[src/rtl/max1452_pkg.sv]
// max1452_pkg: shared FSM encoding and MAX1452 command bytes for the config sequencer
package max1452_pkg;
    localparam logic [1:0] ST_IDLE  = 2'd0;
    localparam logic [1:0] ST_FETCH = 2'd1;
    localparam logic [1:0] ST_SEND  = 2'd2;
    localparam logic [1:0] ST_HOLD  = 2'd3;
    localparam logic [7:0] CMD_WRITE = 8'h09;
    localparam logic [7:0] CMD_TERM  = 8'hfa;
endpackage

[src/rtl/uart_tx_byte.sv]
// uart_tx_byte: 8N1 LSB-first serializer, one byte per load, tx driven from a flop
module uart_tx_byte #(
    parameter int CLK_DIV = 434
) (
    input  logic       clk,
    input  logic       rst_n,
    input  logic       load,
    input  logic       clr,
    input  logic [7:0] data,
    output logic       ready,
    output logic       tx
);
    localparam int CW = $clog2(CLK_DIV);
    logic          active;
    logic [CW-1:0] cnt;
    logic [3:0]    bit_idx;
    logic [8:0]    sh;
    logic          last_tick;
    assign last_tick = cnt == CW'(CLK_DIV - 1);
    assign ready = !active || (bit_idx == 4'd9 && last_tick);
    // bit timer reloads at every boundary; shifter carries the stop bit in sh[8]
    always_ff @(posedge clk or negedge rst_n) begin
        if (!rst_n) begin
            active  <= 1'b0;
            cnt     <= '0;
            bit_idx <= '0;
            sh      <= '1;
            tx      <= 1'b1;
        end else if (clr) begin
            active  <= 1'b0;
            cnt     <= '0;
            bit_idx <= '0;
            tx      <= 1'b1;
        end else if (load) begin
            active  <= 1'b1;
            cnt     <= '0;
            bit_idx <= '0;
            sh      <= {1'b1, data};
            tx      <= 1'b0;
        end else if (active) begin
            if (last_tick) begin
                cnt <= '0;
                if (bit_idx == 4'd9) begin
                    active  <= 1'b0;
                    bit_idx <= '0;
                    tx      <= 1'b1;
                end else begin
                    bit_idx <= bit_idx + 4'd1;
                    tx      <= sh[0];
                    sh      <= {1'b1, sh[8:1]};
                end
            end else begin
                cnt <= cnt + CW'(1);
            end
        end
    end
endmodule

[src/rtl/max1452_cfg_seq.sv]
// max1452_cfg_seq: sends a table of bytes over UART while holding the MAX1452 UNLOCK pin low
module max1452_cfg_seq
    import max1452_pkg::*;
#(
    parameter int CLK_DIV     = 434,
    parameter int DEPTH       = 32,
    parameter int UNLOCK_HOLD = 16,
    parameter int AW          = $clog2(DEPTH)
) (
    input  logic          clk,
    input  logic          rst_n,
    input  logic          wr_en,
    input  logic [AW-1:0] wr_addr,
    input  logic [7:0]    wr_data,
    input  logic [AW:0]   len,
    input  logic          start,
    input  logic          abort,
    output logic          busy,
    output logic          done,
    output logic          err,
    output logic [AW:0]   byte_cnt,
    output logic          rs_tx,
    output logic          unlock
);
    localparam int HW = $clog2(UNLOCK_HOLD + 1);
    logic [1:0]    state, nxt;
    logic [7:0]    mem [DEPTH];
    logic [AW-1:0] rd_addr;
    logic [AW:0]   len_q;
    logic [HW-1:0] hold_cnt;
    logic          ready, len_ok, go, hold_last, last_byte;
    assign len_ok    = len != '0 && len <= (AW+1)'(DEPTH);
    assign go        = state == ST_IDLE && start && !abort && len_ok;
    assign hold_last = hold_cnt == HW'(UNLOCK_HOLD - 1);
    assign last_byte = byte_cnt + (AW+1)'(1) == len_q;
    // next state; abort from any busy state drops straight back to idle
    always_comb begin
        nxt = abort              ? ST_IDLE :
              state == ST_IDLE   ? (go ? ST_FETCH : ST_IDLE) :
              state == ST_FETCH  ? ST_SEND :
              state == ST_SEND   ? (ready ? (last_byte ? ST_HOLD : ST_FETCH) : ST_SEND) :
              hold_last          ? ST_IDLE : ST_HOLD;
    end
    // sequencer registers; busy/unlock derive from the next state so they are flop outputs
    always_ff @(posedge clk or negedge rst_n) begin
        if (!rst_n) begin
            state    <= ST_IDLE;
            busy     <= 1'b0;
            unlock   <= 1'b1;
            done     <= 1'b0;
            err      <= 1'b0;
            byte_cnt <= '0;
            rd_addr  <= '0;
            len_q    <= '0;
            hold_cnt <= '0;
        end else begin
            state    <= nxt;
            busy     <= nxt != ST_IDLE;
            unlock   <= nxt == ST_IDLE;
            done     <= state == ST_HOLD && hold_last && !abort;
            err      <= state == ST_IDLE && start && !abort && !len_ok;
            hold_cnt <= state == ST_HOLD ? hold_cnt + HW'(1) : '0;
            if (go) begin
                len_q    <= len;
                rd_addr  <= '0;
                byte_cnt <= '0;
            end
            if (state == ST_SEND && ready && !abort) begin
                byte_cnt <= byte_cnt + (AW+1)'(1);
                if (!last_byte)
                    rd_addr <= rd_addr + AW'(1);
            end
        end
    end
    // byte table, writable only while idle and never reset
    always_ff @(posedge clk) begin
        if (wr_en && state == ST_IDLE)
            mem[wr_addr] <= wr_data;
    end
    uart_tx_byte #(.CLK_DIV(CLK_DIV)) u_tx (
        .clk   (clk),
        .rst_n (rst_n),
        .load  (state == ST_FETCH && !abort),
        .clr   (abort),
        .data  (mem[rd_addr]),
        .ready (ready),
        .tx    (rs_tx)
    );
endmodule

[config.mk]
export PLATFORM = ihp-sg13g2
export DESIGN_NAME = max1452_cfg_seq
export DESIGN_NICKNAME = d
export VERILOG_FILES = /design/src/rtl/max1452_pkg.sv /design/src/rtl/uart_tx_byte.sv /design/src/rtl/max1452_cfg_seq.sv
export SDC_FILE = /design/constraint.sdc
export NUM_CORES = 1
export LEC_CHECK = 0
export ABC_AREA = 1
export BUFFER_PORTS_ARGS = -buffer_cell sg13g2_buf_2
export CAP_MARGIN = 15
export CORE_MARGIN = 20
export CORE_UTILIZATION = 60
export CTS_BUF_LIST = sg13g2_buf_8
export CTS_CLUSTER_SIZE = 5
export DETAILED_ROUTE_END_ITERATION = 16
export GPL_TIMING_DRIVEN = 0
export PLACE_DENSITY = 0.81
export SYNTH_ARGS = -nofsm -noshare
export SYNTH_HDL_FRONTEND = slang
export SYNTH_HIERARCHICAL = 1
export SYNTH_SLANG_ARGS = --single-unit
[constraint.sdc]
create_clock -name clk -period 3.4 [get_ports clk]
set_clock_uncertainty 0.1 [all_clocks]
set_input_delay 0.34 -clock clk [delete_from_list [all_inputs] [get_ports clk]]
set_output_delay 0.34 -clock clk [all_outputs]
set_load 0.01 [all_outputs]
==> results of run 1 <==
==> metal layers <==
layer	vias up	GRT usage (%)	share of wire, %
Metal3	785	21.99	45
Metal1	6504	-	-
Metal2	6210	32.39	45
Metal5	-	0.01113	0.58
Metal4	55	0.9369	9.2
==> path summary, 6_finish.rpt <==
check	from	to	slack, ns	cells past startpoint
max in group asynchronous	rst_n	unlock	2.46	4
min in group asynchronous	rst_n	byte_cnt[1]	0.38	3
setup / recovery	rd_addr[1]	u_tx/sh[4]	0.86	16
hold / removal	abort	u_tx/active	0.11	2
hold reg to reg	hold_cnt[0]	hold_cnt[0]	0.17	1
setup reg to reg	rd_addr[1]	u_tx/sh[4]	0.86	16
==> logic make-up (layout without fill, tap and decap cells) <==
family / count (synthesis) / count (layout) / synth area share [%]
flip-flops: 307 / 307 / 56.72
multiplexers: 3 / 3 / 0.2053
buffers and inverters: 178 / 408 / 5.180
other: 1 / 256 / 0.02737
XOR/XNOR: 7 / 7 / 0.3832
AO/OA/AOI/OAI: 393 / 393 / 14.01
AND/OR/NAND/NOR: 759 / 759 / 23.47
==> metrics by stage <==
stage	hold WS, ns	worst slack, ns	instance area, um^2	std cells
final	0.1103	0.8574	31430	2133
after global routing	0.07672	0.7852	31430	2133
after CTS	0.08735	0.9884	31430	2133
after detailed placement	0.1665	0.9918	29500	2051
after global placement	0.1572	1.407	28650	1934
after floorplan	0.1463	1.882	28370	1903
==> where the power goes <==
part           switching, W  internal [W]
registers          0.000238       0.00578
logic              0.000971      0.000557
clock network       0.00106       0.00176
==> cell usage in the layout, fill, tap and decap left out, drive strengths merged, types with 13 or more instances in the layout <==
cell type,netlist,routed
a221oi,18,18
o21ai,292,292
nor3,28,28
a21oi,54,54
nand2,387,387
nand2b,108,108
and2,13,13
nor2,59,59
buf,116,346
tiehi,1,256
a22oi,29,29
inv,62,62
nand3,150,150
dfrbpq,307,307
==> worst max-delay path: stages, from the launching register on <==
cell and delay [ns]:
dfrbpq_1 0.16, buf_2 0.12, inv_1 0.06, buf_1 0.23
nor2_1 0.07, buf_2 0.11, buf_1 0.18, buf_2 0.18
buf_1 0.27, a221oi_1 0.28, nor2_1 0.07, o21ai_1 0.12
nand3_1 0.14, and2_1 0.13, a21oi_1 0.09, nand2_1 0.07
nand2_1 0.04
==> final cells by class <==
class,count,area [um^2],area share [%]
plain buffers,116,1016,3.233
repair buffers,148,1130,3.596
multi-input cells,1162,10100,32.12
flip-flops and latches,307,15040,47.85
tie cells,256,1858,5.911
clock buffers,82,1934,6.154
inverters,62,357.4,1.137
==> flip-flops by register name (all words and copies together) (netlist names), 4 cells and up <==
| register | count |
|---|---|
| u_tx/bit_idx | 4 |
| mem | 256 |
| u_tx/sh | 8 |
| len_q | 6 |
| rd_addr | 5 |
| byte_cnt | 6 |
| u_tx/cnt | 9 |
| hold_cnt | 5 |
==> flow_summary_export.csv, run 1 <==
group,metric,value,unit
status,outcome,"finished with violations",
status,violations,"fanout limit",
clocking,clkSlewWorstSetupHoldPaths,0.03,ns
global_routing,grt_pass1_wl,95.92,mm
placed_design,io_buffers,31,
detailed_routing,wl_per_cell,30.22,um
sta,drv_slew,0,
clocking,clock_sinks,307,
yosys,synth.distinct_cells,32,
global_routing,grt_max_degree,17,
yosys,yosys.area.top_type,"dfrbpq_1",
yosys,synth_most_common_cell,"nand2_1",
worst_setup_path,worst_ep_required_time,3.50,ns
pwr,ir_worst_vdd,6446,uV
layout,nets,2156,
sta,finalHoldViolCount,0,
worst_setup_path,start_kind,"register",
detailed_routing,ant_nets,0,
floorplanning,coreArea,42820,um^2
floorplanning,die_h,250.2,um
detailed_routing,drtIter0Drc,1093,
pwr,p_leak,892.3,nW
sta,period_minus_slack,2.543,ns
yosys,synth_area,26520,um^2
floorplanning,std_cell_rows,54,
worst_hold_path,worstHoldPathType,"input pin to register",
layout,post-route-util,73.41,%
clocking,h-tree-depth,4,
floorplanning,tapCellCount,0,
sta,period_share,74.78,%
worst_setup_path,critical_path_peak_fanout,8,
yosys,yosysWarnings,4,
global_routing,grt_pass1_vias,13090,
global_routing,antenna_found_initial,0,
detailed_routing,wl_metal3,28.85,mm
worst_setup_path,critPathKind,"register to register",
clocking,post-cts-setup-buffer-count,0,
sta,finalSetupViolations,0,
detailed_routing,wl_metal2,29.32,mm
clocking,post_cts_resized,0,
sta,fmax,393.3,MHz
job,maxCapViolations,0,
yosys,synth.top_cell.area_share,56.72,%
floorplanning,pin_count,35,
floorplanning,dieArea,62610,um^2
pwr,power_density,329.9,nW/um^2
sta,timing.slew.headroom,77.64,%
global_routing,grtUsageTotal,13.54,%
worst_setup_path,worstPathArrival,2.64,ns
global_routing,grt-ovfl-total,0,
sta,tns,0,ns
layout,final.fill_count,1941,
detailed_routing,dr_wl_metal4,5.916,mm
clocking,cts_tree,"built",
clocking,clock_latency,0.32,ns
layout,syn_to_final_growth,18.54,%
sta,grt_setup_unrepaired,"false",
clocking,cts_hold_buf,0,
layout,antenna_cells,0,
clocking,clock-root-buffer,"buf_8",
detailed_routing,wirelength,64.45,mm
yosys,synth_cells,1648,
floorplanning,initial_core_util,61.93,%
clocking,cts_buffers,79,
detailed_routing,first_pass_iters,7,
worst_setup_path,endpoint_kind,"register",
yosys,ys_seq_area_share,56.72,%
detailed_routing,viasPerCell,6.354,
clocking,clk_path_buf_depth,3,
yosys,yosys-top-cells-count,"nand2_1 (369), dfrbpq_1 (307), o21ai_1 (292)",
placed_design,gp_congestion,0.4937,
sta,drv_fanout,1,
pwr,power.total,0.01037,W
yosys,ys_ff_latch,307,
yosys,avgSynthCellArea,16.09,um^2
detailed_routing,vias,13550,
yosys,synth_area_leaders,"dfrbpq_1 (57%), nand2_1 (10%), o21ai_1 (10%)",
yosys,synth_ff_type,"dfrbpq_1",
placed_design,dp_hpwl,49.80,mm
sta,worst_pin_slew,0.5608,ns
detailed_routing,drc_errors,0,
floorplanning,fp.dieW,250.2,um
layout,final_layout_size_suffix_gt1_share,9.517,%
Power figures use the tool's default switching activity.
==> inputs of run 2 (changes only) <==
- CORE_UTILIZATION: 60 -> 56
- PLACE_DENSITY: 0.81 -> 0.79
- clock period: 3.4 -> 2.3 ns (I/O delays scaled with it)
==> run 2 against run 1 <==
  * The flow still finishes with violations (fanout limit)
  * Utilization shrank 4.8 points
  * Non-clock buffer count grew 6
  * Worst setup slack got worse by 0.74 ns
  * Clock-buffer cell count unchanged
  * Die area is 6.0% higher
  * Highest routed layer unchanged
==> flow_summary_export.csv, run 2 (same netlist as run 1, synthesis figures left out) <==
group,metric,value,unit
status,outcome,"finished with violations",
status,violations,"fanout limit",
placed_design,dp_hpwl,51.10,mm
global_routing,grt_max_degree,17,
detailed_routing,viasPerCell,6.464,
floorplanning,initial_core_util,57.61,%
floorplanning,pin_count,35,
placed_design,gp_congestion,0.5151,
global_routing,grt_pass1_wl,98.91,mm
sta,fmax,458.5,MHz
worst_hold_path,hold_depth,3,
job,maxCapViolations,0,
sta,grt_setup_unrepaired,"false",
placed_design,dp.cells,2050,
layout,final_common_cell,"nand2_1",
pwr,switchingPower,0.003430,W
layout,layout_common_cells,"nand2_1 (369), dfrbpq_1 (307), o21ai_1 (292)",
worst_setup_path,endpoint_kind,"register",
placed_design,io_buffers,31,
global_routing,grt-ovfl-total,0,
sta,drv_slew,0,
worst_hold_path,worstHoldPathType,"input pin to register",
floorplanning,std_cell_rows,56,
pwr,switching_share,22.24,%
sta,finalSetupViolations,0,
pwr,power.total,0.01542,W
detailed_routing,drtIter0Drc,1226,
layout,post-route-util,68.65,%
sta,period_share,94.83,%
layout,multi_input_area,10100,um^2
worst_setup_path,critical_path_peak_fanout,8,
sta,drv_fanout,1,
layout,ff_latch_area,15040,um^2
placed_design,placed_area,29490,um^2
detailed_routing,first_pass_iters,5,
clocking,post-cts-setup-buffer-count,0,
floorplanning,fp.dieW,257.6,um
clocking,h-tree-depth,4,
worst_setup_path,worstPathArrival,2.29,ns
worst_setup_path,worst_ep_required_time,2.41,ns
clocking,cts_buffers,79,
detailed_routing,wirelength,67.53,mm
pwr,p_seq_share,57.6,%
clocking,cts_tree,"built",
pwr,p_leak,1083,nW
pwr,power_density,488.2,nW/um^2
layout,antenna_cells,0,
sta,worst_pin_slew,0.5792,ns
floorplanning,tapCellCount,0,
layout,syn_to_final_growth,19.17,%
sta,timing.slew.headroom,76.90,%
layout,reg_top3,"mem: 256 flops, u_tx/cnt: 9 flops, u_tx/sh: 8 flops",
detailed_routing,wl_per_cell,31.57,um
floorplanning,coreArea,46030,um^2
clocking,clock_latency,0.33,ns
layout,top_register,"mem",
clocking,clock-root-buffer,"buf_8",
worst_setup_path,critPathKind,"register to register",
layout,largest_reg_flops,256,
layout,nets,2162,
sta,hold_ws,0.04669,ns
pwr,combPwrFrac,15.2,%
pwr,clkPwrFrac,27.2,%
layout,finalInstanceArea,31600,um^2
global_routing,grt_pass1_vias,13090,
pwr,p_int,0.01199,W
layout,final.fill_count,2194,
layout,instances_no_fill,2139,
pwr,ir_worst_vdd,13350,uV
floorplanning,die_h,257.6,um
detailed_routing,vias,13830,
sta,finalHoldViolCount,0,
layout,final_layout_size_suffix_gt1_share,10.19,%
sta,period_minus_slack,2.181,ns
clocking,clock_sinks,307,
detailed_routing,drc_errors,0,
detailed_routing,ant_nets,0,
worst_setup_path,start_kind,"register",
global_routing,grtUsageTotal,13.36,%
worst_setup_path,r2r.worst_path.cells,16,
clocking,clkSlewWorstSetupHoldPaths,0.03,ns
global_routing,antenna_found_initial,0,
clocking,clk_path_buf_depth,3,
floorplanning,dieArea,66360,um^2
-- run 2: routing by layer --
layer | up-vias | GRT usage, % | wire [um]
Metal1 | 6512 | - | -
Metal2 | 6394 | 32.15 | 30230
Metal3 | 862 | 20.14 | 28230
Metal4 | 59 | 2.292 | 8228
Metal5 | - | 0.3142 | 847
-- run 2: path summary, 6_finish.rpt --
path                                    end         from  slack [ns]
worst max-delay path             u_tx/sh[0]   rd_addr[1]        0.12
max in group asynchronous        u_tx/sh[3]        rst_n        1.17
min in group asynchronous       u_tx/cnt[3]        rst_n        0.32
worst min-delay path                    err        start        0.05
worst min register to register  hold_cnt[0]  hold_cnt[0]        0.17
worst max register to register   u_tx/sh[0]   rd_addr[1]        0.12
-- run 2: area by class of cell --
class,instances,area share [%]
repair buffers,154,4.077
tie cells,256,5.880
plain buffers,116,3.239
multi-input cells,1162,31.95
clock buffers,82,6.121
inverters,62,1.137
flip-flops and latches,307,47.60
-- run 2: what timing repair did --
item,in CTS,in global routing
hold buffers,7,0
pin swaps,1,1
resized for setup,12,9
endpoints found under the hold margin,9,0
endpoints found under the setup margin,8,8
-- run 2: worst max-delay path: stages (launching register included) --
cell and delay, ns:
dfrbpq_1 0.17, buf_4 0.12, inv_2 0.07, buf_4 0.12, nor2_1 0.06, buf_2 0.10
buf_4 0.14, buf_2 0.14, buf_4 0.16, a22oi_1 0.09, nand3_1 0.07, nand3_1 0.21
and2_1 0.13, a22oi_1 0.13, a21oi_1 0.11, nand2_1 0.06, nand2_1 0.05
-- run 2: through the flow --
step | setup WS (ns) | setup TNS, ns
after floorplan | 0.7821 | 0
after global routing | 0.004861 | 0
after CTS | 0.01790 | 0
final | 0.1188 | 0
after global placement | 0.2612 | 0
after detailed placement | -0.2799 | -1.714
-- run 2: power groups by stage --
stage | sequential (W) | combinational (W) | clock (W)
2_1_floorplan | 0.00882 | 0.00141 | 0
3_3_place_gp | 0.00890 | 0.00204 | 0
3_5_place_dp | 0.00893 | 0.00224 | 0
4_1_cts | 0.00888 | 0.00227 | 0.00416
5_1_grt | 0.00894 | 0.00256 | 0.00438
6_report | 0.00888 | 0.00234 | 0.00420
==> inputs of run 3 (changes only) <==
- CORE_UTILIZATION: 56 -> 50
- PLACE_DENSITY: 0.79 -> 0.72
==> run 3 against run 2 <==
  * The run still ends with fanout limit unresolved
  * First-iteration DRC count decreased by 15%
  * Non-clock buffer count increased by 1
  * Worst setup slack got worse by 0.00099 ns
  * Largest power group unchanged
==> flow_summary_export.csv, run 3 (same netlist as run 1, synthesis figures left out) <==
group,metric,value,unit
status,outcome,"finished with violations",
status,violations,"fanout limit",
layout,syn_to_final_growth,19.14,%
detailed_routing,wirelength,67.75,mm
global_routing,grtUsageTotal,12.09,%
floorplanning,tapCellCount,0,
sta,timing.slew.headroom,76.01,%
sta,finalSetupViolations,0,
layout,nets,2163,
clocking,clock-root-buffer,"buf_8",
worst_setup_path,critical_path_peak_fanout,8,
placed_design,gp_congestion,0.4784,
worst_hold_path,worstHoldPathType,"input pin to register",
pwr,ir_worst_vdd,20270,uV
clocking,h-tree-depth,4,
floorplanning,fp.dieW,270.3,um
sta,fmax,458.3,MHz
detailed_routing,drc_errors,0,
global_routing,antenna_found_initial,0,
pwr,power_density,487.1,nW/um^2
layout,layout_common_cells,"nand2_1 (369), dfrbpq_1 (307), o21ai_1 (292)",
clocking,cts_buffers,79,
detailed_routing,vias,13520,
layout,reg_top3,"mem: 256 flops, u_tx/cnt: 9 flops, u_tx/sh: 8 flops",
pwr,combPwrFrac,15.0,%
job,maxCapViolations,0,
clocking,clock_sinks,307,
worst_setup_path,worst_ep_required_time,2.41,ns
floorplanning,die_h,270.3,um
floorplanning,initial_core_util,50.85,%
detailed_routing,first_pass_iters,5,
pwr,clkPwrFrac,27.3,%
placed_design,pre_cts_ws,-0.2703,ns
floorplanning,std_cell_rows,60,
layout,final_common_cell,"nand2_1",
global_routing,grt_pass1_wl,98.94,mm
worst_setup_path,start_kind,"register",
sta,drv_fanout,1,
detailed_routing,wl_per_cell,31.66,um
clocking,cts_tree,"built",
clocking,post-cts-setup-buffer-count,0,
layout,antenna_cells,0,
clocking,clkSlewWorstSetupHoldPaths,0.03,ns
worst_setup_path,worstPathArrival,2.29,ns
pwr,p_int,0.01199,W
layout,post-route-util,60.58,%
layout,final_layout_size_suffix_gt1_share,10.09,%
sta,period_share,94.88,%
detailed_routing,wl_metal3,28.97,mm
layout,top_register,"mem",
pwr,p_seq_share,57.7,%
sta,worst_pin_slew,0.6016,ns
sta,grt_setup_unrepaired,"false",
detailed_routing,drtIter0Drc,1047,
detailed_routing,wl_metal2,32.28,mm
sta,setup_slack,0.1178,ns
placed_design,io_buffers,31,
floorplanning,pin_count,35,
sta,finalHoldViolCount,0,
pwr,switching_share,22.07,%
global_routing,grt-ovfl-total,0,
detailed_routing,dr_wl_metal4,6.422,mm
global_routing,grt_max_degree,17,
floorplanning,dieArea,73050,um^2
worst_setup_path,endpoint_kind,"register",
pwr,switchingPower,0.003396,W
floorplanning,coreArea,52150,um^2
placed_design,dp_hpwl,52.17,mm
detailed_routing,viasPerCell,6.317,
worst_setup_path,critPathKind,"register to register",
sta,drv_slew,0,
layout,largest_reg_flops,256,
detailed_routing,ant_nets,0,
clocking,clock_latency,0.32,ns
sta,period_minus_slack,2.182,ns
clocking,clk_path_buf_depth,3,
pwr,p_leak,1432,nW
global_routing,grt_pass1_vias,12950,
layout,final.fill_count,2837,
==> run 3: path summary, 6_finish.rpt <==
path / to / from / cells after the start / slack [ns]
max: u_tx/sh[3] / rd_addr[1] / 16 / 0.12
min: err / start / 3 / 0.05
max reg2reg: u_tx/sh[3] / rd_addr[1] / 16 / 0.12
min reg2reg: hold_cnt[0] / hold_cnt[0] / 1 / 0.17
max in group asynchronous: rd_addr[0] / rst_n / 3 / 1.63
min in group asynchronous: len_q[2] / rst_n / 2 / 0.15
==> run 3: stage by stage <==
step,hold WS (ns),power [W],area [um^2],instances,TNS [ns]
after global routing,0.01840,0.01588,31590,2140,0
after detailed placement,0.1593,0.01116,29500,2051,-1.760
after CTS,0.02362,0.01532,31560,2140,0
after floorplan,0.1463,0.01023,28370,1903,0
after global placement,0.1577,0.01094,28650,1934,0
final,0.04890,0.01539,31590,2140,0
==> run 3: worst max-delay path: stages, from the launching register on <==
cell	delay, ns
dfrbpq_1	0.17
buf_2	0.13
inv_2	0.09
buf_2	0.15
nor2_1	0.08
buf_2	0.12
buf_4	0.14
buf_2	0.12
buf_4	0.16
a22oi_1	0.09
nand3_1	0.10
nand3_1	0.13
and2_1	0.14
a22oi_1	0.15
a21oi_1	0.10
nand2_1	0.05
nand2_1	0.05
==> run 3: area by class of cell <==
| class | instances | area (um^2) | share of cell area [%] |
|---|---|---|---|
| clock buffer | 82 | 1934 | 6.123 |
| multi-input combinational | 1162 | 10100 | 31.96 |
| timing repair buffer | 155 | 1288 | 4.078 |
| tie | 256 | 1858 | 5.881 |
| inverter | 62 | 359.3 | 1.137 |
| buffer | 116 | 1016 | 3.216 |
| sequential | 307 | 15040 | 47.61 |
==> run 3: what timing repair did <==
item,4_1_cts,5_1_grt
endpoints found under the setup margin,8,8
hold buffers,7,0
pin swaps,0,1
hold endpoints to repair,9,0
resized for setup,8,9
==> run 3: power by group through the flow <==
stage / clock (W) / combinational, W / sequential (W)
floorplan: 0 / 0.00141 / 0.00882
global placement: 0 / 0.00205 / 0.00889
detailed placement: 0 / 0.00224 / 0.00892
CTS: 0.00419 / 0.00227 / 0.00887
global route: 0.00440 / 0.00254 / 0.00893
finish: 0.00420 / 0.00231 / 0.00888
==> run 3: metal layers <==
| layer | track usage (%) | vias to the layer above | part of all wire [%] |
|---|---|---|---|
| Metal4 | 1.341 | 8 | 9.5 |
| Metal5 | 0 | - | 0.11 |
| Metal1 | - | 6515 | - |
| Metal3 | 18.48 | 656 | 43 |
| Metal2 | 29.92 | 6340 | 48 |
